This run uses the ASAP7 PDK with modified .lib files. The gates' delay, capacitance and power values were changed, so the results differ from those of the original ASAP7. The other PDK files (.lef, .gds, wire RC) are unchanged.

## src/rtl/dht11_pkg.sv

```systemverilog
// Shared definitions for the DHT11 monitor: alarm FSM state encoding,
// default thresholds and timeout, rounded-sample width and the rounding helper.
package dht11_pkg;

   localparam int RND_W = 8;

   localparam logic [7:0]  DEF_TEMP_HI     = 8'd35;
   localparam logic [7:0]  DEF_HUMI_HI     = 8'd80;
   localparam logic [7:0]  DEF_HYST        = 8'd2;
   localparam int          DEF_CONFIRM_N   = 3;
   localparam logic [27:0] DEF_TIMEOUT_CNT = 28'd250_000_000;

   typedef enum logic [1:0] {
      ST_OK       = 2'd0,
      ST_PEND_ON  = 2'd1,
      ST_ALARM    = 2'd2,
      ST_PEND_OFF = 2'd3
   } thresh_state_t;

   // Integer part rounded up when the tenths digit is 5 or more, saturating at 255.
   function automatic logic [RND_W-1:0] round_sample(input logic [7:0] int_part,
                                                     input logic [7:0] deci_part);
      logic [RND_W:0] sum;
      sum = {1'b0, int_part} + {{RND_W{1'b0}}, (deci_part >= 8'd5)};
      if (sum[RND_W])
         return {RND_W{1'b1}};
      else
         return sum[RND_W-1:0];
   endfunction

endpackage

```

## src/rtl/dht11_thresh_fsm.sv

```systemverilog
// Per-channel over-threshold alarm with confirmation counting and hysteresis.
//
// state       | meaning
// ------------+-----------------------------------------------------------
// ST_OK       | no alarm, value below threshold
// ST_PEND_ON  | value at/above threshold, counting confirmations to raise
// ST_ALARM    | alarm confirmed
// ST_PEND_OFF | value at/below release level, counting confirmations to drop
module dht11_thresh_fsm
   import dht11_pkg::*;
#(
   parameter logic [7:0] HI        = DEF_TEMP_HI,
   parameter logic [7:0] HYST      = DEF_HYST,
   parameter int         CONFIRM_N = DEF_CONFIRM_N
) (
   input  logic       sys_clk,
   input  logic       sys_rst_n,
   input  logic       sample_en,
   input  logic [7:0] value,
   output logic       alarm
);

   // Release level saturates at zero so a large hysteresis cannot wrap.
   localparam logic [7:0] LO        = (HI >= HYST) ? (HI - HYST) : 8'd0;
   localparam logic [4:0] CONFIRM_W = 5'(CONFIRM_N);

   thresh_state_t state, state_nxt;
   logic [3:0]    cnt, cnt_nxt;
   logic [4:0]    cnt_inc;
   logic          over, under;

   assign over    = (value >= HI);
   assign under   = (value <= LO);
   assign cnt_inc = {1'b0, cnt} + 5'd1;

   // State and confirm counter register.
   always_ff @(posedge sys_clk) begin
      if (!sys_rst_n) begin
         state <= ST_OK;
         cnt   <= 4'd0;
      end else begin
         state <= state_nxt;
         cnt   <= cnt_nxt;
      end
   end

   // Next-state logic; only a qualified sample can move the FSM.
   always_comb begin
      state_nxt = state;
      cnt_nxt   = cnt;
      if (sample_en) begin
         case (state)
            ST_OK: begin
               if (over) begin
                  if (CONFIRM_W == 5'd1) begin
                     state_nxt = ST_ALARM;
                     cnt_nxt   = 4'd0;
                  end else begin
                     state_nxt = ST_PEND_ON;
                     cnt_nxt   = 4'd1;
                  end
               end
            end
            ST_PEND_ON: begin
               if (over) begin
                  if (cnt_inc >= CONFIRM_W) begin
                     state_nxt = ST_ALARM;
                     cnt_nxt   = 4'd0;
                  end else begin
                     cnt_nxt   = cnt_inc[3:0];
                  end
               end else begin
                  state_nxt = ST_OK;
                  cnt_nxt   = 4'd0;
               end
            end
            ST_ALARM: begin
               if (under) begin
                  if (CONFIRM_W == 5'd1) begin
                     state_nxt = ST_OK;
                     cnt_nxt   = 4'd0;
                  end else begin
                     state_nxt = ST_PEND_OFF;
                     cnt_nxt   = 4'd1;
                  end
               end
            end
            ST_PEND_OFF: begin
               if (under) begin
                  if (cnt_inc >= CONFIRM_W) begin
                     state_nxt = ST_OK;
                     cnt_nxt   = 4'd0;
                  end else begin
                     cnt_nxt   = cnt_inc[3:0];
                  end
               end else begin
                  state_nxt = ST_ALARM;
                  cnt_nxt   = 4'd0;
               end
            end
            default: begin
               state_nxt = ST_OK;
               cnt_nxt   = 4'd0;
            end
         endcase
      end
   end

   // Alarm stays asserted while a release is still being confirmed.
   assign alarm = (state == ST_ALARM) || (state == ST_PEND_OFF);

endmodule

```

## src/rtl/dht11_monitor.sv

```systemverilog
// DHT11 sample monitor: rounds each checksum-good sample, raises confirmed
// temperature/humidity alarms, watches for a silent sensor and optionally
// tracks temperature extremes.
// Build option: define DHT11_MINMAX_EN to include min/max temperature
// tracking; without it temp_max/temp_min read 0 and clr_minmax is ignored.
module dht11_monitor
   import dht11_pkg::*;
#(
   parameter logic [7:0]  TEMP_HI     = DEF_TEMP_HI,
   parameter logic [7:0]  HUMI_HI     = DEF_HUMI_HI,
   parameter logic [7:0]  HYST        = DEF_HYST,
   parameter int          CONFIRM_N   = DEF_CONFIRM_N,
   parameter logic [27:0] TIMEOUT_CNT = DEF_TIMEOUT_CNT
) (
   input  logic       sys_clk,
   input  logic       sys_rst_n,
   input  logic [7:0] humi_int,
   input  logic [7:0] humi_deci,
   input  logic [7:0] temp_int,
   input  logic [7:0] temp_deci,
   input  logic       dht11_valid,
   input  logic       clr_minmax,
   output logic [7:0] temp_cur,
   output logic [7:0] humi_cur,
   output logic       new_sample,
   output logic       temp_alarm,
   output logic       humi_alarm,
   output logic       sensor_fault,
   output logic [7:0] temp_max,
   output logic [7:0] temp_min
);

   logic [RND_W-1:0] temp_rnd, humi_rnd;
   logic [27:0]      wd_cnt;
   logic             fsm_en;

   // Rounded values are only consumed in dht11_valid cycles.
   assign temp_rnd = round_sample(temp_int, temp_deci);
   assign humi_rnd = round_sample(humi_int, humi_deci);

   // A sample arriving while faulted only clears the fault; the FSMs stay frozen.
   assign fsm_en = dht11_valid && !sensor_fault;

   // Latest-sample registers and the one-cycle new_sample strobe.
   always_ff @(posedge sys_clk) begin
      if (!sys_rst_n) begin
         temp_cur   <= 8'd0;
         humi_cur   <= 8'd0;
         new_sample <= 1'b0;
      end else begin
         new_sample <= dht11_valid;
         if (dht11_valid) begin
            temp_cur <= temp_rnd;
            humi_cur <= humi_rnd;
         end
      end
   end

   // Watchdog: counts idle cycles and latches sensor_fault on reaching the limit;
   // a sample in the limit cycle itself takes priority.
   always_ff @(posedge sys_clk) begin
      if (!sys_rst_n) begin
         wd_cnt       <= 28'd0;
         sensor_fault <= 1'b0;
      end else if (dht11_valid) begin
         wd_cnt       <= 28'd0;
         sensor_fault <= 1'b0;
      end else begin
         if (wd_cnt != TIMEOUT_CNT)
            wd_cnt <= wd_cnt + 28'd1;
         if (wd_cnt == TIMEOUT_CNT - 28'd1)
            sensor_fault <= 1'b1;
      end
   end

   dht11_thresh_fsm #(
      .HI        (TEMP_HI),
      .HYST      (HYST),
      .CONFIRM_N (CONFIRM_N)
   ) u_temp_fsm (
      .sys_clk   (sys_clk),
      .sys_rst_n (sys_rst_n),
      .sample_en (fsm_en),
      .value     (temp_rnd),
      .alarm     (temp_alarm)
   );

   dht11_thresh_fsm #(
      .HI        (HUMI_HI),
      .HYST      (HYST),
      .CONFIRM_N (CONFIRM_N)
   ) u_humi_fsm (
      .sys_clk   (sys_clk),
      .sys_rst_n (sys_rst_n),
      .sample_en (fsm_en),
      .value     (humi_rnd),
      .alarm     (humi_alarm)
   );

`ifdef DHT11_MINMAX_EN
   // Temperature extremes; a clear coinciding with a sample seeds both with it.
   always_ff @(posedge sys_clk) begin
      if (!sys_rst_n) begin
         temp_max <= 8'd0;
         temp_min <= 8'd255;
      end else if (clr_minmax) begin
         if (dht11_valid) begin
            temp_max <= temp_rnd;
            temp_min <= temp_rnd;
         end else begin
            temp_max <= 8'd0;
            temp_min <= 8'd255;
         end
      end else if (dht11_valid) begin
         if (temp_rnd > temp_max)
            temp_max <= temp_rnd;
         if (temp_rnd < temp_min)
            temp_min <= temp_rnd;
      end
   end
`else
   logic unused_clr;
   assign unused_clr = clr_minmax;
   assign temp_max   = 8'd0;
   assign temp_min   = 8'd0;
`endif

endmodule

```

## config.mk

```make
export PLATFORM = asap7
export DESIGN_NAME = dht11_monitor
export DESIGN_NICKNAME = d
export VERILOG_FILES = /design/src/rtl/dht11_pkg.sv /design/src/rtl/dht11_thresh_fsm.sv /design/src/rtl/dht11_monitor.sv
export SDC_FILE = /design/constraint.sdc
export NUM_CORES = 1
export LEC_CHECK = 0
export BUFFER_PORTS_ARGS = -buffer_cell BUFx2_ASAP7_75t_R
export CORE_ASPECT_RATIO = 2
export CORE_MARGIN = 1.5
export CORE_UTILIZATION = 40
export CORNER = TC
export DETAILED_ROUTE_END_ITERATION = 8
export PLACE_DENSITY = 0.71
export REMOVE_ABC_BUFFERS = 1
export SYNTH_ARGS = -nofsm -noshare
export SYNTH_HDL_FRONTEND = slang
export SYNTH_SLANG_ARGS = --single-unit
export TC_NLDM_LIB_FILES = /design/modified/asap7sc7p5t_AO_RVT_TT_nldm_211120.lib /design/modified/asap7sc7p5t_INVBUF_RVT_TT_nldm_220122.lib /design/modified/asap7sc7p5t_OA_RVT_TT_nldm_211120.lib /design/modified/asap7sc7p5t_SIMPLE_RVT_TT_nldm_211120.lib /design/modified/asap7sc7p5t_SEQ_RVT_TT_nldm_220123.lib
```

## constraint.sdc

```tcl
# times in ps, capacitances in fF
create_clock -name sys_clk -period 780 [get_ports sys_clk]
set_clock_uncertainty 5 [all_clocks]
set_input_delay 39 -clock sys_clk [delete_from_list [all_inputs] [get_ports sys_clk]]
set_output_delay 39 -clock sys_clk [all_outputs]
set_load 2 [all_outputs]
```

## asap7_excerpts/config.mk

```make
# Some lines of asap7/config.mk
# The design's config.mk overrides what is set with ?=.
export DONT_USE_CELLS          = *x1p*_ASAP7* *xp*_ASAP7*
export DONT_USE_CELLS          += SDF* ICG*
export MIN_ROUTING_LAYER       ?= M2
export MIN_CLK_ROUTING_LAYER   ?= M4
export MAX_ROUTING_LAYER       ?= M7
```

## asap7_excerpts/tech.lef

```lef
# Some lines of asap7/lef/asap7_tech_1x_201209.lef
LAYER M2
  TYPE ROUTING ;
  DIRECTION HORIZONTAL ;
  WIDTH 0.018 ;
  PITCH 0.045 0.036 ;
END M2
LAYER M3
  TYPE ROUTING ;
  DIRECTION VERTICAL ;
  PITCH 0.036 ;
  WIDTH 0.018 ;
END M3
LAYER M4
  TYPE ROUTING ;
  DIRECTION HORIZONTAL ;
  PITCH 0.048 ;
  WIDTH 0.024 ;
END M4
LAYER M5
  TYPE ROUTING ;
  DIRECTION VERTICAL ;
  PITCH 0.048 ;
  WIDTH 0.024 ;
END M5
LAYER M6
  TYPE ROUTING ;
  DIRECTION HORIZONTAL ;
  PITCH 0.064 ;
  WIDTH 0.032 ;
END M6
LAYER M7
  TYPE ROUTING ;
  DIRECTION VERTICAL ;
  PITCH 0.064 ;
  WIDTH 0.032 ;
  TYPE ROUTING ;
  DIRECTION VERTICAL ;
END M7
# Some lines of asap7/lef/asap7sc7p5t_28_R_1x_220121a.lef
SITE asap7sc7p5t
  CLASS CORE ;
  SIZE 0.054 BY 0.270 ;
END asap7sc7p5t
```

## asap7_excerpts/setRC.tcl

```tcl
# Some lines of asap7/setRC.tcl
# kohm/um and fF/um, for estimates until the routed wires are extracted.
set_layer_rc -layer M2 -resistance 4.62311E-02 -capacitance 1.84542E-01
set_layer_rc -layer M3 -resistance 3.63251E-02 -capacitance 1.53955E-01
set_layer_rc -layer M4 -resistance 2.03083E-02 -capacitance 1.89434E-01
set_layer_rc -layer M5 -resistance 1.93005E-02 -capacitance 1.71593E-01
set_layer_rc -layer M6 -resistance 1.18619E-02 -capacitance 1.76146E-01
set_layer_rc -layer M7 -resistance 1.25311E-02 -capacitance 1.47030E-01
set_wire_rc -signal -resistance 3.23151E-02 -capacitance 1.73323E-01
set_wire_rc -clock -resistance 5.13971E-02 -capacitance 1.44549E-01
```

## asap7_excerpts/modified/cells.lib

```liberty
/* modified .lib (not the original values) */
/* Excerpt of the modified library that the flow read. It holds, for a selection of cell families,
   the type with the most instances after synthesis (run 1). It also covers part of the worst setup
   path after layout (run 1). Delay tables are given for some arcs of that path, cut to the rows and
   columns near its slews and loads. Further tables are examples, with their first few index points
   only. All files have the units and conditions of the first. Other cells, attributes and tables
   are omitted. */
/* /design/modified/asap7sc7p5t_AO_RVT_TT_nldm_211120.lib (modified) */
library (asap7sc7p5t_AO_RVT_TT_nldm_211120) {
  delay_model : table_lookup;
  capacitive_load_unit (1,ff);
  leakage_power_unit : "1pW";
  time_unit : "1ps";
  voltage_unit : "1V";
  nom_voltage : 0.7;
  lu_table_template (delay_template_7x7_x1) {
    variable_1 : input_net_transition;
    variable_2 : total_output_net_capacitance;
  }
  cell (AO21x1_ASAP7_75t_R) {
    area : 0.08748;
    leakage_power () {
      value : 196.559;
    }
    pin (Y) {
      direction : output;
      function : "(A1 * A2) + (B)";
      max_capacitance : 46.08;
      timing () {
        related_pin : "A1";
        timing_sense : positive_unate;
        timing_type : combinational;
        cell_rise (delay_template_7x7_x1) {
          index_1 ("5, 10, 20");
          index_2 ("0.72, 1.44");
          values ( \
            "19.1845, 22.9499", \
            "20.4592, 24.2228", \
            "22.8008, 26.5684" \
          );
        }
      }
    }
    pin (A1) {
      direction : input;
      capacitance : 0.633868;
      rise_capacitance : 0.633868;
      fall_capacitance : 0.624126;
    }
    pin (A2) {
      direction : input;
      capacitance : 0.649823;
      rise_capacitance : 0.649823;
      fall_capacitance : 0.649355;
    }
    pin (B) {
      direction : input;
      capacitance : 0.65064;
      rise_capacitance : 0.643541;
      fall_capacitance : 0.65064;
    }
  }
}
/* /design/modified/asap7sc7p5t_INVBUF_RVT_TT_nldm_220122.lib (modified) */
library (asap7sc7p5t_INVBUF_RVT_TT_nldm_211120) {
  lu_table_template (delay_template_7x7_x1) {
    variable_1 : input_net_transition;
    variable_2 : total_output_net_capacitance;
  }
  cell (BUFx2_ASAP7_75t_R) {
    area : 0.0729;
    leakage_power () {
      value : 129.605;
    }
    pin (Y) {
      direction : output;
      function : "A";
      max_capacitance : 92.16;
      timing () {
        related_pin : "A";
        timing_sense : positive_unate;
        timing_type : combinational;
        cell_rise (delay_template_7x7_x1) {
          index_1 ("5, 10");
          index_2 ("1.44, 2.88");
          values ( \
            "17.1391, 20.4947", \
            "18.9382, 22.2233" \
          );
        }
      }
    }
    pin (A) {
      direction : input;
      capacitance : 0.587707;
      rise_capacitance : 0.587707;
      fall_capacitance : 0.587653;
    }
  }
  cell (INVx1_ASAP7_75t_R) {
    area : 0.04374;
    leakage_power () {
      value : 53.2052;
    }
    pin (Y) {
      direction : output;
      function : "!A";
      max_capacitance : 46.08;
      timing () {
        related_pin : "A";
        timing_sense : negative_unate;
        timing_type : combinational;
        cell_rise (delay_template_7x7_x1) {
          index_1 ("5, 10, 20");
          index_2 ("0.72, 1.44");
          values ( \
            "7.25251, 10.3333", \
            "9.13433, 12.1967", \
            "12.1729, 16.032" \
          );
        }
      }
    }
    pin (A) {
      direction : input;
      capacitance : 0.737714;
      rise_capacitance : 0.737714;
      fall_capacitance : 0.73738;
    }
  }
}
/* /design/modified/asap7sc7p5t_OA_RVT_TT_nldm_211120.lib (modified) */
library (asap7sc7p5t_OA_RVT_TT_nldm_211120) {
  lu_table_template (delay_template_7x7_x1) {
    variable_1 : input_net_transition;
    variable_2 : total_output_net_capacitance;
  }
  cell (OA21x2_ASAP7_75t_R) {
    area : 0.10206;
    leakage_power () {
      value : 261.398;
    }
    pin (Y) {
      direction : output;
      function : "(A1 * B) + (A2 * B)";
      max_capacitance : 92.16;
      timing () {
        related_pin : "A1";
        timing_sense : positive_unate;
        timing_type : combinational;
        cell_rise (delay_template_7x7_x1) {
          index_1 ("5, 10");
          index_2 ("1.44, 2.88");
          values ( \
            "27.9764, 32.8679", \
            "29.9936, 34.8818" \
          );
        }
      }
    }
    pin (A1) {
      direction : input;
      capacitance : 0.704449;
      rise_capacitance : 0.694874;
      fall_capacitance : 0.704449;
    }
    pin (A2) {
      direction : input;
      capacitance : 0.742812;
      rise_capacitance : 0.741583;
      fall_capacitance : 0.742812;
    }
    pin (B) {
      direction : input;
      capacitance : 0.727271;
      rise_capacitance : 0.727271;
      fall_capacitance : 0.717691;
    }
  }
}
/* /design/modified/asap7sc7p5t_SIMPLE_RVT_TT_nldm_211120.lib (modified) */
library (asap7sc7p5t_SIMPLE_RVT_TT_nldm_211120) {
  lu_table_template (delay_template_7x7_x1) {
    variable_1 : input_net_transition;
    variable_2 : total_output_net_capacitance;
  }
  power_lut_template (power_template_7x7_x1) {
    variable_1 : input_transition_time;
    variable_2 : total_output_net_capacitance;
  }
  cell (AND3x1_ASAP7_75t_R) {
    area : 0.08748;
    leakage_power () {
      value : 94.7144;
    }
    pin (Y) {
      direction : output;
      function : "(A * B * C)";
      max_capacitance : 46.08;
      internal_power () {
        related_pin : "C";
        rise_power (power_template_7x7_x1) {
          index_1 ("5, 10");
          index_2 ("0.72, 1.44");
          values ( \
            "0.0913423, 0.0953268", \
            "0.0883386, 0.0921405" \
          );
        }
      }
    }
    pin (A) {
      direction : input;
      capacitance : 0.572062;
      rise_capacitance : 0.571429;
      fall_capacitance : 0.572062;
    }
    pin (B) {
      direction : input;
      capacitance : 0.536425;
      rise_capacitance : 0.536425;
      fall_capacitance : 0.524868;
    }
    pin (C) {
      direction : input;
      capacitance : 0.535721;
      rise_capacitance : 0.535721;
      fall_capacitance : 0.523099;
    }
  }
  cell (AND3x2_ASAP7_75t_R) {
    area : 0.10206;
    pin (Y) {
      direction : output;
      function : "(A * B * C)";
      max_capacitance : 92.16;
      timing () {
        related_pin : "C";
        timing_sense : positive_unate;
        timing_type : combinational;
        cell_rise (delay_template_7x7_x1) {
          index_1 ("10, 20");
          index_2 ("1.44, 2.88, 5.76");
          values ( \
            "35.6583, 40.7774, 49.2699", \
            "37.7861, 42.8949, 51.4035" \
          );
        }
      }
    }
    pin (A) {
      direction : input;
      capacitance : 0.572744;
      rise_capacitance : 0.571491;
      fall_capacitance : 0.572744;
    }
    pin (B) {
      direction : input;
      capacitance : 0.534281;
      rise_capacitance : 0.534281;
      fall_capacitance : 0.523188;
    }
    pin (C) {
      direction : input;
      capacitance : 0.566591;
      rise_capacitance : 0.566591;
      fall_capacitance : 0.55471;
    }
  }
  cell (NAND2x1_ASAP7_75t_R) {
    area : 0.08748;
    leakage_power () {
      value : 164.224;
    }
    pin (Y) {
      direction : output;
      function : "(!A) + (!B)";
      max_capacitance : 46.08;
      timing () {
        related_pin : "B";
        timing_sense : negative_unate;
        timing_type : combinational;
        cell_rise (delay_template_7x7_x1) {
          index_1 ("20, 40");
          index_2 ("0.72, 1.44");
          values ( \
            "11.5783, 14.5985", \
            "15.465, 19.5857" \
          );
        }
      }
      internal_power () {
        related_pin : "B";
        rise_power (power_template_7x7_x1) {
          index_1 ("5, 10, 20");
          index_2 ("0.72, 1.44");
          values ( \
            "0.162872, 0.169351", \
            "0.156464, 0.16154", \
            "0.150126, 0.153988" \
          );
        }
      }
    }
    pin (A) {
      direction : input;
      capacitance : 1.0595;
      rise_capacitance : 1.0595;
      fall_capacitance : 1.02075;
    }
    pin (B) {
      direction : input;
      capacitance : 1.05965;
      rise_capacitance : 1.05806;
      fall_capacitance : 1.05965;
    }
  }
  cell (NOR2x1_ASAP7_75t_R) {
    area : 0.08748;
    leakage_power () {
      value : 118.991;
    }
    pin (Y) {
      direction : output;
      function : "(!A * !B)";
      max_capacitance : 46.08;
      timing () {
        related_pin : "A";
        timing_sense : negative_unate;
        timing_type : combinational;
        cell_rise (delay_template_7x7_x1) {
          index_1 ("5, 10, 20");
          index_2 ("0.72, 1.44, 2.88");
          values ( \
            "10.4457, 13.6034, 19.8241", \
            "12.138, 15.3206, 21.5736", \
            "14.8248, 18.3663, 24.6529" \
          );
        }
      }
    }
    pin (A) {
      direction : input;
      capacitance : 1.42193;
      rise_capacitance : 1.36852;
      fall_capacitance : 1.42193;
    }
    pin (B) {
      direction : input;
      capacitance : 1.4444;
      rise_capacitance : 1.4444;
      fall_capacitance : 1.44089;
    }
  }
  cell (OR2x2_ASAP7_75t_R) {
    area : 0.08748;
    leakage_power () {
      value : 169.71;
    }
    pin (Y) {
      direction : output;
      function : "(A) + (B)";
      max_capacitance : 92.16;
    }
    pin (A) {
      direction : input;
      capacitance : 0.689135;
      rise_capacitance : 0.673823;
      fall_capacitance : 0.689135;
    }
    pin (B) {
      direction : input;
      capacitance : 0.708239;
      rise_capacitance : 0.708239;
      fall_capacitance : 0.7066;
    }
  }
  cell (OR5x1_ASAP7_75t_R) {
    area : 0.11664;
    pin (Y) {
      direction : output;
      function : "(A) + (B) + (C) + (D) + (E)";
      max_capacitance : 46.08;
      timing () {
        related_pin : "B";
        timing_sense : positive_unate;
        timing_type : combinational;
        cell_fall (delay_template_7x7_x1) {
          index_1 ("40, 80");
          index_2 ("1.44, 2.88, 5.76, 11.52");
          values ( \
            "54.9577, 62.5616, 75.0213, 96.6038", \
            "63.2775, 71.1689, 83.8598, 105.54" \
          );
        }
      }
    }
    pin (A) {
      direction : input;
      capacitance : 0.702659;
      rise_capacitance : 0.702659;
      fall_capacitance : 0.700804;
    }
    pin (B) {
      direction : input;
      capacitance : 0.638747;
      rise_capacitance : 0.623092;
      fall_capacitance : 0.638747;
    }
    pin (C) {
      direction : input;
      capacitance : 0.636488;
      rise_capacitance : 0.620384;
      fall_capacitance : 0.636488;
    }
    pin (D) {
      direction : input;
      capacitance : 0.637345;
      rise_capacitance : 0.621576;
      fall_capacitance : 0.637345;
    }
    pin (E) {
      direction : input;
      capacitance : 0.688084;
      rise_capacitance : 0.671172;
      fall_capacitance : 0.688084;
    }
  }
  cell (OR5x2_ASAP7_75t_R) {
    area : 0.13122;
    pin (Y) {
      direction : output;
      function : "(A) + (B) + (C) + (D) + (E)";
      max_capacitance : 92.16;
      timing () {
        related_pin : "E";
        timing_sense : positive_unate;
        timing_type : combinational;
        cell_fall (delay_template_7x7_x1) {
          index_1 ("20, 40, 80, 160");
          index_2 ("2.88, 5.76, 11.52");
          values ( \
            "67.1431, 75.6585, 89.2591", \
            "70.485, 79.0157, 92.6172", \
            "76.0254, 84.6428, 98.2727", \
            "83.6074, 92.4682, 106.385" \
          );
        }
      }
    }
    pin (A) {
      direction : input;
      capacitance : 0.703263;
      rise_capacitance : 0.703263;
      fall_capacitance : 0.700347;
    }
    pin (B) {
      direction : input;
      capacitance : 0.63849;
      rise_capacitance : 0.622732;
      fall_capacitance : 0.63849;
    }
    pin (C) {
      direction : input;
      capacitance : 0.635982;
      rise_capacitance : 0.619946;
      fall_capacitance : 0.635982;
    }
    pin (D) {
      direction : input;
      capacitance : 0.638047;
      rise_capacitance : 0.62092;
      fall_capacitance : 0.638047;
    }
    pin (E) {
      direction : input;
      capacitance : 0.688422;
      rise_capacitance : 0.670076;
      fall_capacitance : 0.688422;
    }
  }
  cell (TIELOx1_ASAP7_75t_R) {
    area : 0.04374;
    leakage_power () {
      value : 2.20193;
    }
    pin (L) {
      direction : output;
      function : "0";
    }
  }
  cell (XNOR2x2_ASAP7_75t_R) {
    area : 0.16038;
    leakage_power () {
      value : 307.498;
    }
    pin (Y) {
      direction : output;
      function : "(A * B) + (!A * !B)";
      max_capacitance : 92.16;
      timing () {
        related_pin : "A";
        timing_sense : positive_unate;
        timing_type : combinational;
        when : "B";
        cell_rise (delay_template_7x7_x1) {
          index_1 ("5, 10, 20");
          index_2 ("1.44, 2.88");
          values ( \
            "22.791, 26.6373", \
            "23.9926, 27.8385", \
            "26.3324, 30.1655" \
          );
        }
      }
    }
    pin (A) {
      direction : input;
      capacitance : 1.13801;
      rise_capacitance : 1.13302;
      fall_capacitance : 1.13801;
    }
    pin (B) {
      direction : input;
      capacitance : 1.10021;
      rise_capacitance : 1.10021;
      fall_capacitance : 0.977851;
    }
  }
}
/* /design/modified/asap7sc7p5t_SEQ_RVT_TT_nldm_220123.lib (modified) */
library (asap7sc7p5t_SEQ_RVT_TT_nldm_220123) {
  lu_table_template (delay_template_7x7) {
    variable_1 : input_net_transition;
    variable_2 : total_output_net_capacitance;
  }
  power_lut_template (passive_power_template_7x1) {
    variable_1 : input_transition_time;
  }
  cell (DFFHQNx1_ASAP7_75t_R) {
    area : 0.2916;
    leakage_power () {
      value : 360.687;
    }
    pin (QN) {
      direction : output;
      function : "IQN";
      max_capacitance : 46.08;
      timing () {
        related_pin : "CLK";
        timing_sense : non_unate;
        timing_type : rising_edge;
        cell_fall (delay_template_7x7) {
          index_1 ("10, 20, 40, 80");
          index_2 ("2.88, 5.76");
          values ( \
            "64.3241, 77.4964", \
            "67.7916, 80.9671", \
            "73.757, 86.9348", \
            "81.9626, 95.1485" \
          );
        }
      }
    }
    pin (CLK) {
      direction : input;
      capacitance : 0.441504;
      rise_capacitance : 0.441254;
      fall_capacitance : 0.441504;
      internal_power () {
        when : "(!D * !QN)";
        fall_power (passive_power_template_7x1) {
          index_1 ("5, 10, 20");
          values ( \
            "0.780418, 0.775751, 0.767728" \
          );
        }
      }
    }
    pin (D) {
      direction : input;
      capacitance : 0.519704;
      rise_capacitance : 0.519704;
      fall_capacitance : 0.516807;
    }
    ff (IQN,IQNN) {
      clocked_on : "CLK";
      next_state : "!D";
    }
  }
}
```

The following results are with the modified .lib, not the original.
## Word level (Yosys, flattened, before mapping)

Index checks and enable logic that the tools add are counted.

- Add/subtract/negate cells: 5
- Reduce and logical (&&, ||, !) cells: 11
- Multiplexer cells: 28
- Order comparisons: 8
- Equal/unequal tests: 16
- Bitwise gates (word level): 1

Operators with widths:

| kind | number |
|---|---|
| two-way mux 4 bit | 10 |
| case mux 4 bit (4 select lines) | 2 |
| adder 28 x 1 -> 28 bit, second input constant | 1 |
| == test 28 bit, second input constant | 1 |
| != test 28 bit, second input constant | 1 |
| two-way mux 2 bit | 12 |
| adder 8 x 1 -> 9 bit | 2 |
| >= comparator 8 x 3 -> 1 bit, second input constant | 2 |
| two-way mux 8 bit | 2 |
| case mux 2 bit (4 select lines) | 2 |
| != test 3 bit, second input constant | 4 |
| adder 4 x 1 -> 5 bit, second input constant | 2 |
| >= comparator 5 x 2 -> 1 bit, second input constant | 2 |
| AND reduction 5 bit | 2 |
| == test 2 bit, second input constant | 4 |
| >= comparator 8 x 6 -> 1 bit, second input constant | 1 |
| >= comparator 8 x 7 -> 1 bit, second input constant | 1 |
| less-or-equal comparator 8 x 6 -> 1 bit, second input constant | 1 |
| less-or-equal comparator 8 x 7 -> 1 bit, second input constant | 1 |
| != test 2 x 1 -> 1 bit, second input constant | 4 |
| AND reduction 3 bit | 2 |
| == test 2 x 1 -> 1 bit, second input constant | 2 |
| zero test 2 bit | 2 |
| logical OR 1 bit | 2 |
| 4 further kinds | 4 |

- Bits in registers: 58
- Input bits: 36
- Word-level logic and storage cells: 78

## Longest topological paths before layout

Gate-level depths: netlist (run 1).

- Depth after elaboration: 6
- Depth in mapped cells: 9
- Depth with buffers taken out: 7

## Cells and area by module

Synthesis (run 1) repeated with hierarchy kept, for this count alone.

- Cell total of the unflattened synthesis: 378
- Area total of the unflattened synthesis: 45.971 um2

Modules (own cells, without submodules):

| module | cells each | times used | area an instance (um2) | sequential area each (um2) |
|---|---|---|---|---|
| dht11_monitor | 293 | 1 | 35.940 | 13.414 |
| dht11_thresh_fsm at u_humi_fsm | 45 | 1 | 5.045 | 1.166 |
| dht11_thresh_fsm at u_temp_fsm | 40 | 1 | 4.986 | 1.166 |

## Worst setup path before layout (run 1)

OpenSTA, ideal clock, no wires.

- Path kind: register to register
- Start point: reg wd_cnt[1]
- End point: reg wd_cnt[25]
- Arrival time: 431.5 ps
- Library setup time: 21.8 ps
- Path buffers: 0
- Path slack: 321.8 ps
- Required time: 753.2 ps
- Cell stages (with the launch flop): 8
- Path through: DFFHQNx1 OR5x1 OR5x2 OR5x2 OR3x2 OR4x1 NAND2x1 AND3x2

- Word-level cells in the longest chain between the ends: 1
- Elaborated cells on any way between the ends: 2
- Those cells by class: 1 x add/sub; 1 x eq/ne

Ends and longest elaborated chain:

| what | line | RTL |
|---|---|---|
| start, declared | dht11_monitor.sv:34 | `logic [27:0] wd_cnt;` |
| start signal, assigned | dht11_monitor.sv:70 | `wd_cnt <= wd_cnt + 28'd1;` |
| adder 28 x 1 -> 28 bit or != test 28 bit (tied branches) | dht11_monitor.sv:70, dht11_monitor.sv:69 |  |

Several ways; a longest one is shown, not always the timed one.
A chain may end at the register's enable or synchronous reset.

## Worst setup path in the final report (run 1)

Same ends and word-level chain as after synthesis.

## Use of the excerpt's cells after synthesis (run 1)

Cells by type:

| library cell | number | area of all instances (um2) |
|---|---|---|
| DFFHQNx1 | 54 | 15.746 |
| INVx1 | 46 | 2.012 |
| NAND2x1 | 37 | 3.237 |
| AND3x1 | 33 | 2.887 |
| BUFx2 | 27 | 1.968 |
| AO21x1 | 23 | 2.012 |
| OR2x2 | 19 | 1.662 |
| OA21x2 | 17 | 1.735 |
| NOR2x1 | 7 | 0.612 |
| XNOR2x2 | 5 | 0.802 |
| OR5x1 | 5 | 0.583 |
| OR5x2 | 2 | 0.262 |
| AND3x2 | 1 | 0.102 |
| TIELOx1 | 1 | 0.044 |
| types not in the excerpt (20) | 101 | 12.014 |
| total | 378 | 45.679 |

## Worst setup path after layout (run 1), arc by arc

Loads are pin plus wire capacitance. Wire resistance can move a delay away from a plain table lookup.

- Path kind: register to register
- Launch clock arrival: 59.3 ps

Arc by arc:

| library cell | pins | edges | input wire delay (ps) | input transition (ps) | fanout | load capacitance (fF) | arc delay (ps) | output arrival (ps) |
|---|---|---|---|---|---|---|---|---|
| DFFHQNx1 | CLK to QN | rise to fall | 0.0 | 30.2 | 5 | 4.66 | 78.7 | 138.1 |
| OR5x1 | B to Y | fall to fall | 0.4 | 51.7 | 5 | 4.41 | 71.5 | 210.0 |
| OR5x2 | D to Y | fall to fall | 0.5 | 46.5 | 7 | 6.22 | 80.6 | 291.1 |
| OR5x2 | E to Y | fall to fall | 0.5 | 40.5 | 7 | 6.33 | 80.0 | 371.6 |
| OR3x2 | C to Y | fall to fall | 1.1 | 41.1 | 5 | 4.32 | 52.0 | 424.7 |
| OR4x1 | D to Y | fall to fall | 0.4 | 27.1 | 2 | 1.70 | 48.3 | 473.4 |
| NAND2x1 | B to Y | fall to rise | 0.1 | 22.8 | 1 | 0.64 | 11.7 | 485.3 |
| AND3x2 | C to Y | rise to rise | 0.0 | 15.3 | 1 | 0.56 | 33.7 | 519.0 |

- Arrival time: 519.0 ps
- Required time: 822.1 ps
- Path slack: 303.1 ps

The following results are with the modified .lib, not the original.
==> results of run 1 <==
==> routing by layer <==
| metal | vias to the layer above | global-route usage | part of all wire | wire length, um |
|---|---|---|---|---|
| M7 | - | 0 | 0 | 0 |
| M6 | 0 | 0 | 0 | 0 |
| M4 | 34 | 0.02293 | 0.078 | 69 |
| M5 | 0 | 0.02201 | 0.039 | 35 |
| M3 | 125 | 0.1385 | 0.56 | 500 |
| M2 | 1763 | 0.09631 | 0.32 | 284 |
| M1 | 1383 | - | - | - |
==> worst max path at each step <==
stage,slack (ps),endpoint,from,depth (start not counted)
finish,303,wd_cnt[25]$_SDFFE_PP0P_,wd_cnt[1]$_SDFFE_PP0P_,7
detailed placement,304,wd_cnt[25]$_SDFFE_PP0P_,wd_cnt[1]$_SDFFE_PP0P_,7
floorplan,321,wd_cnt[25]$_SDFFE_PP0P_,wd_cnt[1]$_SDFFE_PP0P_,7
CTS,304,wd_cnt[25]$_SDFFE_PP0P_,wd_cnt[1]$_SDFFE_PP0P_,7
global placement,306,wd_cnt[25]$_SDFFE_PP0P_,wd_cnt[1]$_SDFFE_PP0P_,7
global route,292,wd_cnt[25]$_SDFFE_PP0P_,wd_cnt[1]$_SDFFE_PP0P_,7
==> cell families after synthesis <==
kind of cell | Yosys count
compound gates | 82
xor+xnor | 9
buf+inv | 73
flops | 54
other cells | 1
simple gates | 159
==> cell usage after synthesis, drive strengths merged <==
cell / instances
DFFHQN: 54
INV: 46
NAND2: 37
AND3: 34
BUF: 27
AO21: 23
OR2: 19
OA21: 17
OR3: 17
AND2: 10
AND4: 10
OA211: 10
OAI21: 9
AOI21: 7
NOR2: 7
OR4: 7
OR5: 7
AND5: 6
XNOR2: 5
OA31: 4
XOR2: 4
AO22: 3
AO32: 3
NOR3: 3
AO221: 2
AOI22: 2
NAND3: 2
AO211: 1
AO31: 1
TIELO: 1
==> power by group through the flow <==
stage	Combinational (mW)	Clock, mW	Sequential [mW]
after floorplan	0.0206	0	0.121
after global placement	0.0294	0	0.121
after detailed placement	0.0297	0	0.121
after CTS	0.0297	0.0519	0.116
after global routing	0.0312	0.0536	0.117
final	0.0296	0.0511	0.116
==> state kept, by name, indices dropped and copies added (netlist names) <==
| register | count |
|---|---|
| new_sample | 1 |
| u_temp_fsm.state | 2 |
| humi_cur | 8 |
| wd_cnt | 28 |
| u_humi_fsm.state | 2 |
| sensor_fault | 1 |
| temp_cur | 8 |
| u_humi_fsm.cnt | 2 |
| u_temp_fsm.cnt | 2 |
==> worst max-delay path, stage by stage, from the launching register on <==
cell and delay, ps:
DFFHQNx1_ASAP7_75t_R 79, OR5x1_ASAP7_75t_R 72, OR5x2_ASAP7_75t_R 81, OR5x2_ASAP7_75t_R 80, OR3x2_ASAP7_75t_R 52, OR4x1_ASAP7_75t_R 48
NAND2x1_ASAP7_75t_R 12, AND3x2_ASAP7_75t_R 34
==> layout by cell type, fill, tap and decap left out, drive strengths merged, types with 3 or more instances in the layout <==
| master | instances |
|---|---|
| XNOR2 | 5 |
| OR4 | 7 |
| INV | 47 |
| AO22 | 3 |
| XOR2 | 4 |
| OA211 | 10 |
| AND4 | 10 |
| AND2 | 10 |
| NOR3 | 3 |
| AND3 | 34 |
| OA31 | 4 |
| AO21 | 23 |
| OAI21 | 9 |
| OR5 | 7 |
| NOR2 | 7 |
| AND5 | 6 |
| OR3 | 17 |
| DFFHQN | 54 |
| NAND2 | 37 |
| OA21 | 17 |
| OR2 | 19 |
| BUF | 61 |
| TIELO | 16 |
| AOI21 | 7 |
| AO32 | 3 |
==> per-stage QoR <==
stage                     utilization  power, mW  hold slack, ps
after detailed placement       0.4621     0.1509           60.69
after global placement         0.4621     0.1506           59.31
after global routing           0.4734     0.2014           3.841
after CTS                      0.4734     0.1981           1.992
final                          0.4734     0.1972           4.262
after floorplan                     -     0.1416           30.91
==> final cells by class <==
type | instances | area share
Clock buffer | 7 | 0.02238
Clock inverter | 1 | 0.001382
Tap cell | 110 | 0.06079
Timing Repair Buffer | 54 | 0.07461
Tie cell | 16 | 0.01326
Sequential cell | 54 | 0.2984
Inverter | 46 | 0.03813
Multi-Input combinational cell | 250 | 0.4910
==> summary.md, run 1 <==
| Metric | Value |
|---|---|
| Maxcap violations | `0` |
| Vertical die dimension | `18.11 um` |
| Port bufs | `between 50 and 60` |
| Final setup fails | `0` |
| Pre-CTS worst setup slack | `about 300 ps` |
| Initial DRT Pass Iterations | `3` |
| Cell internal power dissipation | `between 0.15 and 0.2 mW` |
| WHS Path Cells | `2` |
| 1st-iter DRT viols | `44` |
| Vias per std cell | `6.143` |
| Final cycle utilization of the critical path | `0.6115` |
| Fill count | `600` |
| Die area | `191.2 sq um` |
| Type of the setup path with the least slack | `register to register` |
| Fraction of final layout cells sized beyond drive strength 1 | `0.3201` |
| Final instance count without filler cells | `538` |
| Most area-hungry cell type in the Yosys netlist | `DFFHQNx1_ASAP7_75t_R` |
| Gates resized, CTS repair | `0` |
| Flop-to-flop setup slack | `303 ps` |
| Worst Path Max Fanout | `7` |
| Unrepaired setup endpoints after global routing | `false` |
| Reg2reg end | `wd_cnt[25]$_SDFFE_PP0P_` |
| DRC errors left | `0` |
| Aggregate global routing overflow | `0` |
| Synth Register Bits | `between 50 and 60` |
| Basic-gate share of the synthesized area counting and, or, nand and nor cells | `0.3288` |
| Cell leakage power | `57.80 nW` |
| Final worst setup slack | `303.1 ps` |
| Core Footprint | `111.5 sq um` |
| Inst Count DP | `between 500 and 600` |
| Total number of vias | `3,305` |
| Die W | `10.56 um` |
| Time the worst path needs with I/O delays and setup | `476.9 ps` |
| Antenna viol nets, final | `0` |
| Nets | `roughly 460` |
| Post-synthesis cell count | `approximately 380` |
| Destination of the worst hold path | `temp_cur[5]$_SDFFE_PN0P_` |
| Wire length per cell after detailed routing | `1.654 um` |
| Final weighted congestion of routability-driven global placement | `0.5456` |
| # H-tree levels | `2` |
| Number of buffers inserted for hold repair after clock tree synthesis | `0` |
| Worst supply voltage drop on vdd | `between 1 and 1.5 mV` |
| Crit end category | `register` |
| Number of CTS-inserted buffers | `5` |
| Pin count of the biggest net entering global routing | `39` |
| Number of global-route vias before repair | `between 3,000 and 4,000` |
| Post-synthesis instance area | `45.68 sq um` |
| Arrival @ worst endpoint | `between 500 and 600 ps` |
| Area used by multi-input combinational logic | `about 26 sq um` |
| Placed Area | `51.51 sq um` |
| Main combinational cell family by area after synthesis | `simple AND/OR/NAND/NOR gates` |
| Buffer count from post-CTS setup fixing | `0` |
| Number of cells on the worst reg-to-reg path | `7` |
| Post-Syn Area per Cell | `~0.12 sq um` |
| Final number of max-transition violations | `0` |
| Synth warn | `1` |
| Critical hold path startpoint | `dht11_valid` |
| Peak clock frequency supported by timing | `roughly 2100 MHz` |
| Final hold violations | `0` |
| Compound-cell area share of the yosys netlist | `0.2068` |
| TritonCTS clock tree | `done` |
| Top-level port count | `between 70 and 80` |
| Accumulated negative setup slack | `0 ps` |
| Outcome | `finished clean` |
| Share of power burned in combinational logic | `0.150` |
| GR Util All Layers | `0.05833` |
| Fraction of the mapped netlist area in adder cells | `0` |
| Main area contributors after synthesis | `DFFHQNx1_ASAP7_75t_R, NAND2x1_ASAP7_75t_R, AND3x1_ASAP7_75t_R` |
| Portion of synthesized cell area occupied by the leading cell type | `0.3447` |
| Clk sink count | `54` |
| DPL Wire Length | `just over 700 um` |
| XOR/XNOR share of the synthesized area | `0.03160` |
| Slew headroom | `0.4817` |
| Sequential group share of total power | `0.591` |
| Sw Ratio | `0.2314` |
| Sw power | `0.04562 mW` |
| Register area | `15.75 sq um` |
| Pin slew with the least headroom to its limit | `between 150 and 200 ps` |
| Sum of routed wire length over all layers | `just under 900 um` |
| Final design area excluding fillers | `52.77 sq um` |
| Inserted Diodes | `0` |
| Initial core utilization | `0.4098` |
| First-pass GRT wire length | `~1.5 mm` |
| Hold crit path type | `primary input to register` |
| Register area share after synthesis | `0.3447` |
| Number of placement rows | `55` |
| Area delta synth->final | `15.51%` |
| Clock root cell | `BUFx4_ASAP7_75t_R` |
| Clk Latency, worst-skew pair | `60 ps` |
| Clock network fraction of total power | `0.259` |
| Unique masters post-synth | `34` |
| Ratio of total power to cell area | `3736 nW/um^2` |
| Buffer depth of the longest clock path | `2` |
| Clock slew at reported path FFs | `30 ps` |
| Worst R2R Start | `wd_cnt[1]$_SDFFE_PP0P_` |
| Kind of launch point of the worst setup path | `register` |
| Critical Path RT | `822 ps` |
No activity file was read; power rests on OpenSTA's default activity.
==> run 2, diff against run 1 <==
--- a/config.mk
+++ b/config.mk
@@ -11,7 +11,7 @@
 export CORE_UTILIZATION = 40
 export CORNER = TC
 export DETAILED_ROUTE_END_ITERATION = 8
-export PLACE_DENSITY = 0.71
+export PLACE_DENSITY = 0.73
 export REMOVE_ABC_BUFFERS = 1
 export SYNTH_ARGS = -nofsm -noshare
 export SYNTH_HDL_FRONTEND = slang
==> constraint.sdc (replaced) <==
# times in ps, capacitances in fF
create_clock -name sys_clk -period 420 [get_ports sys_clk]
set_clock_uncertainty 5 [all_clocks]
set_input_delay 21 -clock sys_clk [delete_from_list [all_inputs] [get_ports sys_clk]]
set_output_delay 21 -clock sys_clk [all_outputs]
set_load 2 [all_outputs]
The following results are with the modified .lib, not the original.
==> summary.md, run 2 (synthesis results as in run 1) <==
| Metric | Value |
|---|---|
| Cell mode on critical path | `OR5x2_ASAP7_75t_R` |
| Final hold violations | `0 (unchanged)` |
| Biggest registers after layout | `wd_cnt: 28 flops, humi_cur: 8 flops, temp_cur: 8 flops` |
| Maxcap violations | `0 (unchanged)` |
| Die W | `10.56 um (unchanged)` |
| Clock slew at reported path FFs | `29 ps (about the same)` |
| Top-level port count | `72 (unchanged)` |
| Initial DRT Pass Iterations | `4 (+1)` |
| Clk Latency, worst-skew pair | `61 ps (about the same)` |
| Ratio of total power to cell area | `6373 nW/um^2 (+71%)` |
| # H-tree levels | `2 (unchanged)` |
| Clock root cell | `BUFx4_ASAP7_75t_R` |
| Max FFs per register | `28 (unchanged)` |
| Number of placement rows | `55 (unchanged)` |
| Core Footprint | `111.5 sq um (unchanged)` |
| Outcome | `finished clean` |
| Final number of max-transition violations | `0 (unchanged)` |
| Area delta synth->final | `18.07%` |
| Kind of launch point of the worst setup path | `register` |
| Hold crit path type | `primary input to register` |
| Vertical die dimension | `18.11 um (unchanged)` |
| Worst supply voltage drop on vdd | `1.711 mV (+67%)` |
| Cell leakage power | `60.00 nW (+3.8%)` |
| Initial core utilization | `0.4098 (unchanged)` |
| CP Cell Sequence | `OR5x1, OR5x2, OR5x2, OR3x2, OR4x1, NAND2x1, AND3x2` |
| DPL Wire Length | `747.7 um (+2.9%)` |
| Time the worst path needs with I/O delays and setup | `412.6 ps (-64.38 ps)` |
| Buffer count from post-CTS setup fixing | `0 (unchanged)` |
| Wire length per cell after detailed routing | `1.633 um (-1.3%)` |
| Gates resized, CTS repair | `0 (unchanged)` |
| Pin count of the biggest net entering global routing | `27 (-31%)` |
| Final cycle utilization of the critical path | `0.9823 (+0.3708)` |
| Worst Path Max Fanout | `5 (-2)` |
| Slowest stage cell on the critical path | `OR5x2_ASAP7_75t_R` |
| Arrival @ worst endpoint | `455 ps (-64 ps)` |
| Clk sink count | `54 (unchanged)` |
| Die area | `191.2 sq um (unchanged)` |
| First-pass GRT wire length | `1.474 mm (+0.34%)` |
| TritonCTS clock tree | `done` |
| Final worst setup slack | `7.441 ps (-295.6 ps)` |
| Number of buffers inserted for hold repair after clock tree synthesis | `4 (+4)` |
| Commonest non-fill, non-tap cell in the layout | `BUFx2_ASAP7_75t_R` |
| Antenna viol nets, final | `0 (unchanged)` |
| Crit end category | `register` |
| Fraction of final layout cells sized beyond drive strength 1 | `0.3504 (+0.03035)` |
| Final setup fails | `0 (unchanged)` |
| GR Util All Layers | `0.05825 (-0.00008166)` |
| DRC errors left | `0 (unchanged)` |
| Most frequent cells in the layout | `BUFx2_ASAP7_75t_R, DFFHQNx1_ASAP7_75t_R, INVx1_ASAP7_75t_R` |
| Inserted Diodes | `0 (unchanged)` |
| Slew headroom | `0.6320 (+0.1502)` |
| Sum of routed wire length over all layers | `911 um (+2.4%)` |
| Most flops, register | `wd_cnt` |
| Number of CTS-inserted buffers | `5 (unchanged)` |
| Min Hold Slack | `5.893 ps (+1.632 ps)` |
| Critical Path RT | `462 ps (-360 ps)` |
| Pre-CTS worst setup slack | `6.399 ps (-297.4 ps)` |
| Final weighted congestion of routability-driven global placement | `0.5456 (unchanged)` |
| Total number of vias | `3,365 (+1.8%)` |
| Number of global-route vias before repair | `3,470 (+2.7%)` |
| Unrepaired setup endpoints after global routing | `false` |
| Type of the setup path with the least slack | `register to register` |
| Delay contributed by the slowest stage of the critical path | `67 ps (-14 ps)` |
| Area used by multi-input combinational logic | `25.91 sq um (unchanged)` |
| Nets | `483 (+4.3%)` |
| Port bufs | `54 (unchanged)` |
| Peak clock frequency supported by timing | `2424 MHz (+16%)` |
| Buffer depth of the longest clock path | `2 (unchanged)` |
| Pin slew with the least headroom to its limit | `117.8 ps (-48.07 ps)` |
| Accumulated negative setup slack | `0 ps (unchanged)` |
| 1st-iter DRT viols | `63 (+43%)` |
| CP delay by family, top | `simple AND/OR/NAND/NOR gates` |
| Fill count | `589 (-1.8%)` |
| Aggregate global routing overflow | `0 (unchanged)` |
| Buffers plus inverters on the worst setup path | `0 (unchanged)` |
| Vias per std cell | `6.030 (-1.8%)` |
| Register area | `15.75 sq um (unchanged)` |
## run 2: changes by cell type in the layout (fill, tap and decap cells not counted), sizes merged
| cell | change |
|---|---|
| INV | +2 |
| BUF | +18 |
## run 2: report_power, final
| part | total (mW) | internal (mW) | switching, mW |
|---|---|---|---|
| combinational | 0.0567 | 0.0245 | 0.0322 |
| clock | 0.0712 | 0.0207 | 0.0505 |
| sequential | 0.216 | 0.213 | 0.00317 |
| total | 0.344 | 0.258 | 0.0859 |
## run 2: through the flow
step / std cells / instance area (sq um) / power (mW) / utilization
2_1_floorplan: 366 / 44.37 / 0.2630 / -
3_3_place_gp: 544 / 52.74 / 0.2800 / 0.4731
3_5_place_dp: 544 / 52.74 / 0.2807 / 0.4731
4_1_cts: 556 / 53.79 / 0.3451 / 0.4825
5_1_grt: 558 / 53.93 / 0.3529 / 0.4838
6_report: 558 / 53.93 / 0.3437 / 0.4838
## run 2: worst paths after layout
path | from | end | slack [ps] | cells after the start
worst min register to register | temp_cur[2]$_SDFFE_PN0P_ | temp_cur[2]$_SDFFE_PN0P_ | 57 | 1
worst min-delay path | temp_int[6] | temp_cur[7]$_SDFFE_PN0P_ | 6 | 3
worst max-delay path | wd_cnt[3]$_SDFFE_PP0P_ | wd_cnt[25]$_SDFFE_PP0P_ | 7 | 7
worst max register to register | wd_cnt[3]$_SDFFE_PP0P_ | wd_cnt[25]$_SDFFE_PP0P_ | 7 | 7
## run 2: worst reg2reg max path: stages (launching register included)
cell and delay [ps]:
DFFHQNx1_ASAP7_75t_R 63, OR5x1_ASAP7_75t_R 57, OR5x2_ASAP7_75t_R 63, OR5x2_ASAP7_75t_R 67, OR3x2_ASAP7_75t_R 50, OR4x1_ASAP7_75t_R 49, NAND2x1_ASAP7_75t_R 12, AND3x2_ASAP7_75t_R 34
## run 2: metal layers
layer,vias to the layer above,global-route usage,routed length (um)
M1,1423,-,-
M2,1793,0.08922,290
M3,116,0.1447,522
M4,33,0.02208,65
M5,0,0.02201,32
M6,0,0,0
M7,-,0,0
## run 2: final cells by class
cell class,count,area share
clock buffer,5,0.009462
clock inverter,3,0.004596
inverter,46,0.03731
multi-input combinational,250,0.4804
sequential,54,0.2920
tap,110,0.05948
tie,16,0.01298
timing repair buffer,74,0.1038
